File: config.mk
export PLATFORM = asap7
export DESIGN_NAME = lc3b_wb_stage
export DESIGN_NICKNAME = d
export VERILOG_FILES = /design/src/rtl/lc3b_wb_stage.sv
export SDC_FILE = /design/constraint.sdc
export NUM_CORES = 1
export LEC_CHECK = 0
export BUFFER_PORTS_ARGS = -buffer_cell BUFx2_ASAP7_75t_R
export CAP_MARGIN = 10
export CORE_UTILIZATION = 50
export CORNER = WC
export DETAILED_ROUTE_END_ITERATION = 8
export MAX_ROUTING_LAYER = M5
export PLACE_DENSITY = 0.75
export SLEW_MARGIN = 20
export SYNTH_ARGS = -nofsm -noshare
export SYNTH_HDL_FRONTEND = slang
export SYNTH_SLANG_ARGS = --single-unit
File: constraint.sdc
# times in ps, capacitances in fF
create_clock -name clk -period 440 [get_ports clk]
set_input_delay 22 -clock clk [delete_from_list [all_inputs] [get_ports clk]]
set_output_delay 22 -clock clk [all_outputs]
set_load 5 [all_outputs]
File: src/rtl/lc3b_wb_stage.sv
// Writeback buffer behind the LC-3b ALU: a 2-entry FIFO of ALU results with
// their NZP codes, an architectural CC register updated at pop, and a
// combinational read-after-write forwarding lookup over buffered entries.
module lc3b_wb_stage #(
    parameter int WIDTH = 16,
    parameter int RADDR = 3
) (
    input  logic             clk,
    input  logic             rst,
    input  logic             in_valid,
    output logic             in_ready,
    input  logic [WIDTH-1:0] in_result,
    input  logic [RADDR-1:0] in_dest,
    input  logic             in_ld_reg,
    input  logic             in_ld_cc,
    output logic             out_valid,
    input  logic             out_ready,
    output logic [WIDTH-1:0] out_result,
    output logic [RADDR-1:0] out_dest,
    output logic             out_we,
    output logic [2:0]       cc_q,
    input  logic [RADDR-1:0] chk_reg,
    output logic             chk_hit,
    output logic [WIDTH-1:0] chk_data
);

    // Entry storage; never reset, occupancy is tracked by count alone.
    logic [WIDTH-1:0] result_mem [2];
    logic [RADDR-1:0] dest_mem   [2];
    logic             ld_reg_mem [2];
    logic             ld_cc_mem  [2];
    logic [2:0]       nzp_mem    [2];

    logic       wr_ptr;
    logic       rd_ptr;
    logic [1:0] count;
    logic       push;
    logic       pop;
    logic       young;

    // Exactly one of n/z/p is set for any value.
    function automatic logic [2:0] calc_nzp(input logic [WIDTH-1:0] value);
        logic n;
        logic z;
        n = value[WIDTH-1];
        z = (value == '0);
        return {n, z, ~n & ~z};
    endfunction

    assign in_ready   = (count != 2'd2);
    assign out_valid  = (count != 2'd0);
    assign push       = in_valid & in_ready;
    assign pop        = out_valid & out_ready;
    assign out_result = result_mem[rd_ptr];
    assign out_dest   = dest_mem[rd_ptr];
    assign out_we     = pop & ld_reg_mem[rd_ptr];
    // The most recently pushed entry sits just behind the write pointer.
    assign young      = ~wr_ptr;

    // Control state: pointers, occupancy and the architectural CC register.
    always_ff @(posedge clk or posedge rst) begin
        if (rst) begin
            wr_ptr <= 1'b0;
            rd_ptr <= 1'b0;
            count  <= 2'd0;
            cc_q   <= 3'b010;
        end else begin
            if (push) begin
                wr_ptr <= ~wr_ptr;
            end
            if (pop) begin
                rd_ptr <= ~rd_ptr;
                if (ld_cc_mem[rd_ptr]) begin
                    cc_q <= nzp_mem[rd_ptr];
                end
            end
            case ({push, pop})
                2'b10:   count <= count + 2'd1;
                2'b01:   count <= count - 2'd1;
                default: count <= count;
            endcase
        end
    end

    // Capture the pushed entry and its condition code into the write slot.
    always_ff @(posedge clk) begin
        if (push) begin
            result_mem[wr_ptr] <= in_result;
            dest_mem[wr_ptr]   <= in_dest;
            ld_reg_mem[wr_ptr] <= in_ld_reg;
            ld_cc_mem[wr_ptr]  <= in_ld_cc;
            nzp_mem[wr_ptr]    <= calc_nzp(in_result);
        end
    end

    // Forwarding lookup: check the older entry first so the younger one overrides.
    always_comb begin
        chk_hit  = 1'b0;
        chk_data = '0;
        if ((count == 2'd2) && ld_reg_mem[rd_ptr] && (dest_mem[rd_ptr] == chk_reg)) begin
            chk_hit  = 1'b1;
            chk_data = result_mem[rd_ptr];
        end
        if ((count != 2'd0) && ld_reg_mem[young] && (dest_mem[young] == chk_reg)) begin
            chk_hit  = 1'b1;
            chk_data = result_mem[young];
        end
    end

endmodule
**Word level (Yosys, flattened, before mapping)**

Memories as Yosys holds them, arrays and structs flattened. A register that Yosys moved wholly into a read port is not among the register bits.
Cells that the tools add are included.

- Reduce and logical (&&, ||, !) cells: 8
- Bitwise operators: 8
- $add $sub $neg: 2
- Multiplexer cells: 7
- Eq/ne operators: 6

Operators by type and width:

| cell | count |
|---|---|
| $mux W16 | 2 |
| $logic_not A16 Y1 | 1 |
| $eq A3 B3 Y1 | 2 |
| $and A1 B1 Y1 | 4 |
| $eq A2 B2 Y1 const B | 2 |
| $logic_and A1 B1 Y1 | 4 |
| $mux W1 | 4 |
| $not A1 Y1 | 4 |
| $pmux W2 S2 | 1 |
| $reduce_bool A2 Y1 | 2 |
| $add A2 B1 Y2 const B | 1 |
| $eq A2 B1 Y1 const B | 1 |
| $ne A2 B2 Y1 const B | 1 |
| $reduce_and A2 Y1 | 1 |
| $sub A2 B1 Y2 const B | 1 |

- Word-level logic and storage cells: 39
- Output and inout bits: 42
- Bits in registers: 4
- Memories: 5
- Bits in writable memories: 48

Memories:

| name | words | width | read ports | clocked after Yosys merged registers in | wr ports | line | text |
|---|---|---|---|---|---|---|---|
| result_mem | 2 | 16 | 2 | 0 | 1 | 28 | `logic [WIDTH-1:0] result_mem [2];` |
| dest_mem | 2 | 3 | 2 | 0 | 1 | 29 | `logic [RADDR-1:0] dest_mem [2];` |
| nzp_mem | 2 | 3 | 1 | 1 | 1 | 32 | `logic [2:0] nzp_mem [2];` |
| ld_cc_mem | 2 | 1 | 1 | 0 | 1 | 31 | `logic ld_cc_mem [2];` |
| ld_reg_mem | 2 | 1 | 2 | 0 | 1 | 30 | `logic ld_reg_mem [2];` |

**Longest topological paths before layout**

Gate-level depths: netlist of the first run.

- Depth after elaboration: 5
- Depth in mapped cells: 8
- Depth with buffers taken out: 5

**Worst setup path before layout of the first run**

OpenSTA, ideal clock, no wires.

- Kind: register to output
- Start: reg count[1]
- End: out chk_data[10]
- Path slack: -12.6 ps
- Cell stages (with the launch flop): 8
- Data arrival time: 430.6 ps
- Cell sequence: DFFASRHQNx1 -> NAND2x2 -> OA211x2 -> BUFx4f -> INVx1 -> OR4x2 -> BUFx6f -> AO21x2

- Elaborated cells between the ends (all ways): 8

RTL lines:

| element | line | text |
|---|---|---|
| start: declaration | 36 | `logic [1:0] count;` |
| start signal: assignment | 78 | `2'b10: count <= count + 2'd1;` |
| start signal: assignment | 79 | `2'b01: count <= count - 2'd1;` |
| start signal: assignment | 80 | `default: count <= count;` |
| $reduce_bool A2 Y1 | n/a |  |
| named net out_valid | 16 | `output logic out_valid,` |
| $logic_and A1 B1 Y1 (2 in a row) | 104 | `if ((count != 2'd0) && ld_reg_mem[young] && (dest_mem[young] == chk_reg)) begin` |
| $mux W16 | 104 |  |
| end: declaration | 24 | `output logic [WIDTH-1:0] chk_data` |

The timed path passes the listed nets, and every way through them passes these cells.

**Worst setup path after layout of the first run**

- Start: reg wr_ptr
- End: out chk_data[11]

- Cells in the longest elaborated chain, start to end: 5
- Elaborated cells between the ends (all ways): 8

Ends and longest elaborated chain:

| element | line | text |
|---|---|---|
| start: declaration | 34 | `logic wr_ptr;` |
| start signal: assignment | 69 | `wr_ptr <= ~wr_ptr;` |
| $not A1 Y1 * | 58 | `assign young = ~wr_ptr;` |
| $mem_v2 Z2 W3 / $mem_v2 Z2 W1 (equally long branches) | n/a |  |
| $eq A3 B3 Y1 / $logic_and A1 B1 Y1 (equally long branches) | 104 |  |
| $logic_and A1 B1 Y1 | 104 |  |
| $mux W16 * | 104 |  |

Mark *: on every way between the ends. The rest lies on a longest branch, timed or not.

==> summary.txt, run 1 <==
Routing
  – DR DRC count: 0
  – Vias/cell: 6.87
  – WL/cell: 1.80 um
  – Initial DRC Count: 76
  – Via count: 4059
  – DR pass1 iterations: 3
  – Final WL: between 1000 and 1500 um
  – Post-route ant nets: 0

Setup path
  – Critical Path RT: 418 ps
  – CP max FO: 8
  – CP Class: flip-flop to output pin
  – CP startpoint kind: flip-flop
  – Top cell by count, worst path: AO21x2
  – Arrival time of the worst setup path: 530 ps
  – Crit-path cells: AND2x4 > AO21x2 > XNOR2x1 > OR4x2 > AO21x2 > BUFx6f
  – Max incr delay on CP: 136 ps
  – Crit-path slowest cell: DFFASRHQNx1
  – CP endpoint kind: output pin

Run status
  – Failing checks: negative setup slack
  – Status: finished with violations

Global routing
  – Pin count of the biggest net entering global routing: 27
  – Grt ovf: 0
  – Vias in the first global route: 3725
  – Total Routing Usage GR: 12.3%
  – First-pass GRT wire length: 1700 um

Clock network
  – CTS tree: built
  – CTS Root Cell: BUFx2
  – H-tree depth: 2
  – CTS Buf Count: 5
  – CTS Sinks: 53
  – Max Root-Sink Buffers: 2
  – Worst skew pair latency: 88 ps
  – CTS clk-pin slew, worst paths: 75 ps

Synthesis
  – Netlist cell types: 28
  – Sequential share of the synthesized area: 34.0%
  – Synth Register Bits: 53
  – Post-Syn Instances: 393
  – Post-Syn Area: 47.3 um^2
  – Synthesis warning total: 1
  – Avg Cell Area, Syn: 0.120 um^2

Place
  – Post-DP HPWL: 761 um
  – Dpl cell area: about 54 um^2
  – Placed cells: 524
  – Routability Congestion: 0.586
  – Port bufs: 69

STA
  – Final period util: 126%
  – Final hold vios: 0
  – RSZ-0062 raised after global routing: true
  – Rel. slew slack: 69.5%
  – Max Fclk: ~1800 MHz
  – Fin. max-slew vios: 0
  – Setup ws final: -112 ps
  – Tmin final: 552 ps
  – Clk_skew: approximately 11 ps
  – Slew @ Worst Pin: between 90 and 100 ps
  – Finish-stage setup viols: 17

Power and ir drop
  – Leakage: 743 nW
  – VDD IR max: 6.10 mV
  – Pwr dens: 15500 mW/mm^2

Cells and area
  – Post-Layout Cell Count: a little under 600
  – Antenna diode count: 0
  – Fillers: 507
  – Fin area: 60.8 um^2
  – Fraction of layout instances using a drive strength above 1: between 40% and 50%
  – Commonest non-fill, non-tap cells in the layout: 111 x BUFx2, 59 x AO21x1, 56 x OA21x2
  – Final net count: 548
  – Synthesis-to-finish area growth: 28.6%
  – Commonest non-fill, non-tap cell in the layout: BUFx2

Floorplanning
  – Die Span Y: 11.7 um
  – Initial Util: approximately half
  – # rows: 35
  – Die X: 11.7 um
  – Total core area: approximately 90 um^2
  – Num ports: 70
  – Full die area: ~140 um^2

Worst hold path
  – HP Class: input port to flip-flop

Run
  – Max_cap viols: 0
worst max-delay path, delay by kind of cell (launching register included):
family          cells  cell delay, ps
compound gates      2              97
xor+xnor            1              39
buf+inv             1              30
flops               1             136
simple gates        2             138
worst paths after layout:
check                           cells past startpoint                    start                           to  slack (ps)
worst max-delay path                                6       wr_ptr$_DFFE_PP0P_                 chk_data[11]        -112
worst min-delay path                                4            in_result[15]      nzp_mem[1][0]$_DFFE_PP_           6
worst max register to register                      6       wr_ptr$_DFFE_PP0P_  result_mem[1][15]$_DFFE_PP_           4
worst min register to register                      2  nzp_mem[1][1]$_DFFE_PP_      nzp_mem[1][1]$_DFFE_PP_          97
max in group asynchronous                           7                      rst           rd_ptr$_DFFE_PP0P_         339
min in group asynchronous                           6                      rst          cc_q[1]$_DFFE_PP1P_          22
cells in the mapped netlist:
| master | count | area (um^2) |
|---|---|---|
| AO21x2 | 12 | 1.22 |
| BUFx4f | 2 | 0.233 |
| BUFx3 | 7 | 0.612 |
| AND2x4 | 1 | 0.146 |
| INVx2 | 1 | 0.0583 |
| OA21x2 | 56 | 5.72 |
| XOR2x2 | 3 | 0.481 |
| DFFASRHQNx1 | 7 | 2.65 |
| OR5x1 | 2 | 0.233 |
| TIEHIx1 | 1 | 0.0437 |
| OR2x2 | 2 | 0.175 |
| NOR2x1 | 28 | 2.45 |
| OA211x2 | 3 | 0.350 |
| BUFx6f | 3 | 0.437 |
| DFFHQNx1 | 46 | 13.4 |
| XNOR2x2 | 5 | 0.802 |
| OR4x1 | 2 | 0.204 |
| AO21x1 | 60 | 5.25 |
| BUFx2 | 22 | 1.60 |
| XNOR2x1 | 3 | 0.525 |
| AND4x1 | 2 | 0.204 |
| AND5x1 | 32 | 3.73 |
| NAND2x1 | 41 | 3.59 |
| AND3x1 | 8 | 0.700 |
| AND2x2 | 8 | 0.700 |
| NAND2x2 | 1 | 0.146 |
| OR4x2 | 1 | 0.117 |
| INVx1 | 34 | 1.49 |
per-layer routing:
metal	part of all wire [%]	vias up	GRT usage, %	wire, um
M7	0	-	-	0
M2	38	2132	21.9	401
M1	-	1607	-	-
M4	11	46	1.97	112
M5	3.8	0	2.65	40
M6	0	0	-	0
M3	48	274	19.3	511
state kept, by name, indices dropped and copies added, names as in the netlist:
signal and cells:
dest_mem 6, ld_reg_mem 2, wr_ptr 1, rd_ptr 1
count 2, result_mem 32, cc_q 3, nzp_mem 4
ld_cc_mem 2
repair_timing:
item,in CTS,in global routing
gates cloned,4,0
hold buffers,50,0
pin swaps,27,0
setup endpoints to repair,25,45
setup buffers,4,1
endpoints found under the hold margin,53,0
gates resized for setup,46,18
cell type report:
type / instances / area (um^2) / area share [%]
repair buffers: 144 / 12.4 / 20.5
flip-flops and latches: 53 / 16.1 / 26.4
tie cells: 7 / 0.306 / 0.504
well taps: 70 / 2.04 / 3.36
multi-input cells: 274 / 27.4 / 45.1
clock buffers: 8 / 0.991 / 1.63
inverters: 35 / 1.56 / 2.57
through the flow:
stage / worst slack (ps) / hold slack, ps / setup TNS (ps) / util (%) / total power [mW]
after global routing: -127 / 0.664 / -2239 / 66.6 / 0.970
final: -112 / 5.53 / -1864 / 66.6 / 0.940
after floorplan: 2.83 / 17.5 / 0 / - / 0.736
after detailed placement: -23.4 / 52.4 / -330 / 58.7 / 0.820
after CTS: -111 / 3.29 / -2017 / 66.0 / 0.924
after global placement: -15.0 / 51.7 / -198 / 58.7 / 0.812
report_power, final:
group / total, mW / switching (mW) / leakage [nW] / internal (mW)
Clock: 0.0665 / 0.0345 / 17.4 / 0.0319
Sequential: 0.250 / 0.0427 / 158 / 0.208
Combinational: 0.623 / 0.331 / 567 / 0.292
kinds of logic (layout without fill, tap and decap cells):
family / count (synthesis) / in the layout / synth area share [%]
AOI/OAI and AO/OA: 131 / 131 / 26.5
and+or+nand+nor: 128 / 129 / 26.2
buffers and inverters: 69 / 187 / 9.37
DFF: 53 / 53 / 34.0
xor gates and xnor gates: 11 / 14 / 3.82
other: 1 / 7 / 0.0925
(Power assumes the default switching activity.)
==> inputs of run 2 (changes only) <==
--- a/config.mk
+++ b/config.mk
@@ -11,7 +11,7 @@
 export CORNER = WC
 export DETAILED_ROUTE_END_ITERATION = 8
 export MAX_ROUTING_LAYER = M5
-export PLACE_DENSITY = 0.75
+export PLACE_DENSITY = 0.85
 export SLEW_MARGIN = 20
 export SYNTH_ARGS = -nofsm -noshare
 export SYNTH_HDL_FRONTEND = slang
==> summary.txt, run 2 (same netlist as run 1, synthesis figures left out) <==
Run status
  – Status: finished with violations
  – Failing checks: negative setup slack

Routing
  – Vias/cell: approximately 7
  – Initial DRC Count: 98
  – Final WL: 1120 um
  – M4 WL: 123 um
  – DR DRC count: 0
  – WL/cell: 1.89 um
  – Top sig layer: M5
  – M3 WL: about 600 um
  – Via count: 4160
  – WL M2: 353 um
  – Post-route ant nets: 0
  – DR pass1 iterations: 4

STA
  – Rel. slew slack: between 60% and 70%
  – Final TNS setup: -1932 ps
  – Clk_skew: about 10 ps
  – Fin. max-slew vios: 0
  – Max Fclk: between 1500 and 2000 MHz
  – Setup ws final: -116 ps
  – Final hold vios: 0
  – Slew @ Worst Pin: 96.5 ps
  – RSZ-0062 raised after global routing: true
  – Finish-stage setup viols: 29
  – Tmin final: 556 ps
  – Final period util: 126%

Power and ir drop
  – Leakage: 739 nW
  – Pwr dens: 15500 mW/mm^2
  – VDD IR max: roughly 5.7 mV

Setup path
  – CP startpoint kind: flip-flop
  – CP Class: flip-flop to output pin
  – Arrival time of the worst setup path: 534 ps
  – CP max FO: 8
  – CP endpoint kind: output pin
  – Critical Path RT: roughly 420 ps

Cells and area
  – Area occupied by multi-input gates: 27.4 um^2
  – Commonest non-fill, non-tap cells in the layout: 120 x BUFx2, 59 x AO21x1, 56 x OA21x2
  – Fillers: approximately 430
  – Flip-flop and latch area: 16.1 um^2
  – Synthesis-to-finish area growth: 28.6%
  – Commonest non-fill, non-tap cell in the layout: BUFx2
  – Final net count: 552
  – Fraction of layout instances using a drive strength above 1: 48.0%
  – Largest register by flop count: result_mem
  – Antenna diode count: 0
  – Biggest regs: result_mem: 32 flops, dest_mem: 6 flops, nzp_mem: 4 flops
  – Largest register FFs: 32

Place
  – Port bufs: 69
  – Dpl ws: -19.6 ps
  – Post-DP HPWL: around 750 um
  – Routability Congestion: 0.573

Clock network
  – CTS tree: built
  – CTS Buf Count: 5
  – CTS Root Cell: BUFx2
  – CTS Sinks: 53
  – Worst skew pair latency: 89 ps
  – Max Root-Sink Buffers: 2
  – H-tree depth: 2
  – CTS clk-pin slew, worst paths: 75 ps

Floorplanning
  – Die X: 11.7 um
  – Full die area: 137 um^2
  – Num ports: 70
  – # rows: 35
  – Total core area: approximately 91 um^2
  – Die Span Y: 11.7 um
  – Initial Util: about half

Global routing
  – First-pass GRT wire length: approximately 1700 um
  – Grt ovf: 0
  – Pin count of the biggest net entering global routing: 41
  – Vias in the first global route: 3782
  – Total Routing Usage GR: 12.5%

Run
  – Max_cap viols: 0

Worst hold path
  – HP Class: input port to flip-flop
[run 2: cell count changes in the layout (fill, tap and decap cells not counted)]
cell,previous run,this run
BUFx12f,1,0
BUFx2,111,120
BUFx6f,18,19
INVx3,0,1
BUFx10,1,0
BUFx4f,2,3
BUFx3,18,12
[run 2: per-stage QoR]
stage                     hold WS [ps]  cell area (um^2)  std cells  util, %  power (mW)
final                             2.50              60.8        595     66.6       0.941
after global routing             0.970              60.8        595     66.6       0.966
after CTS                        0.620              60.2        591     65.9       0.920
after detailed placement          51.9              53.4        523     58.5       0.813
after global placement            51.9              53.4        523     58.5       0.803
after floorplan                   17.5              47.6        399        -       0.736
[run 2: path summary, 6_finish.rpt]
path / start / endpoint / slack [ps] / cells after the start
hold reg to reg: ld_cc_mem[1]$_DFFE_PP_ / ld_cc_mem[1]$_DFFE_PP_ / 98 / 2
setup / recovery: wr_ptr$_DFFE_PP0P_ / chk_data[11] / -116 / 7
max in group asynchronous: rst / wr_ptr$_DFFE_PP0P_ / 340 / 7
min in group asynchronous: rst / cc_q[1]$_DFFE_PP1P_ / 18 / 6
hold / removal: in_ld_cc / ld_cc_mem[1]$_DFFE_PP_ / 3 / 4
setup reg to reg: count[0]$_DFFE_PP0P_ / result_mem[1][11]$_DFFE_PP_ / 9 / 7
[run 2: repair_timing]
item                       4_1_cts  5_1_grt
pin swaps                       25        5
resized for setup               44       12
setup endpoints to repair       21       38
gates cloned                     4        1
setup buffers                    5        2
hold endpoints to repair        53        1
hold buffers                    51        1
[run 2: power breakdown]
group / internal, mW / switching [mW] / total (mW)
sequential: 0.208 / 0.0437 / 0.252
combinational: 0.287 / 0.335 / 0.622
clock: 0.0311 / 0.0356 / 0.0667
total: 0.526 / 0.414 / 0.941
[run 2: final cells by class]
type	instances	area share (%)
tap	70	3.36
clock buffer	7	1.51
inverter	35	2.57
sequential	53	26.4
tie	7	0.504
timing repair buffer	148	20.5
multi-input combinational	274	45.1
clock inverter	1	0.120
[run 2: routing by layer]
metal,vias to the layer above,GRT usage (%)
M7,-,-
M6,0,-
M5,0,3.26
M4,50,1.94
M3,304,21.6
M2,2193,19.5
M1,1613,-
[run 2: critical path: stages, from the launching register on]
cell and delay [ps]:
DFFASRHQNx1 132, BUFx3 49, NAND2x1 20, OA211x2 52, INVx2 17, OR4x2 91
AO21x2 50, BUFx6f 30
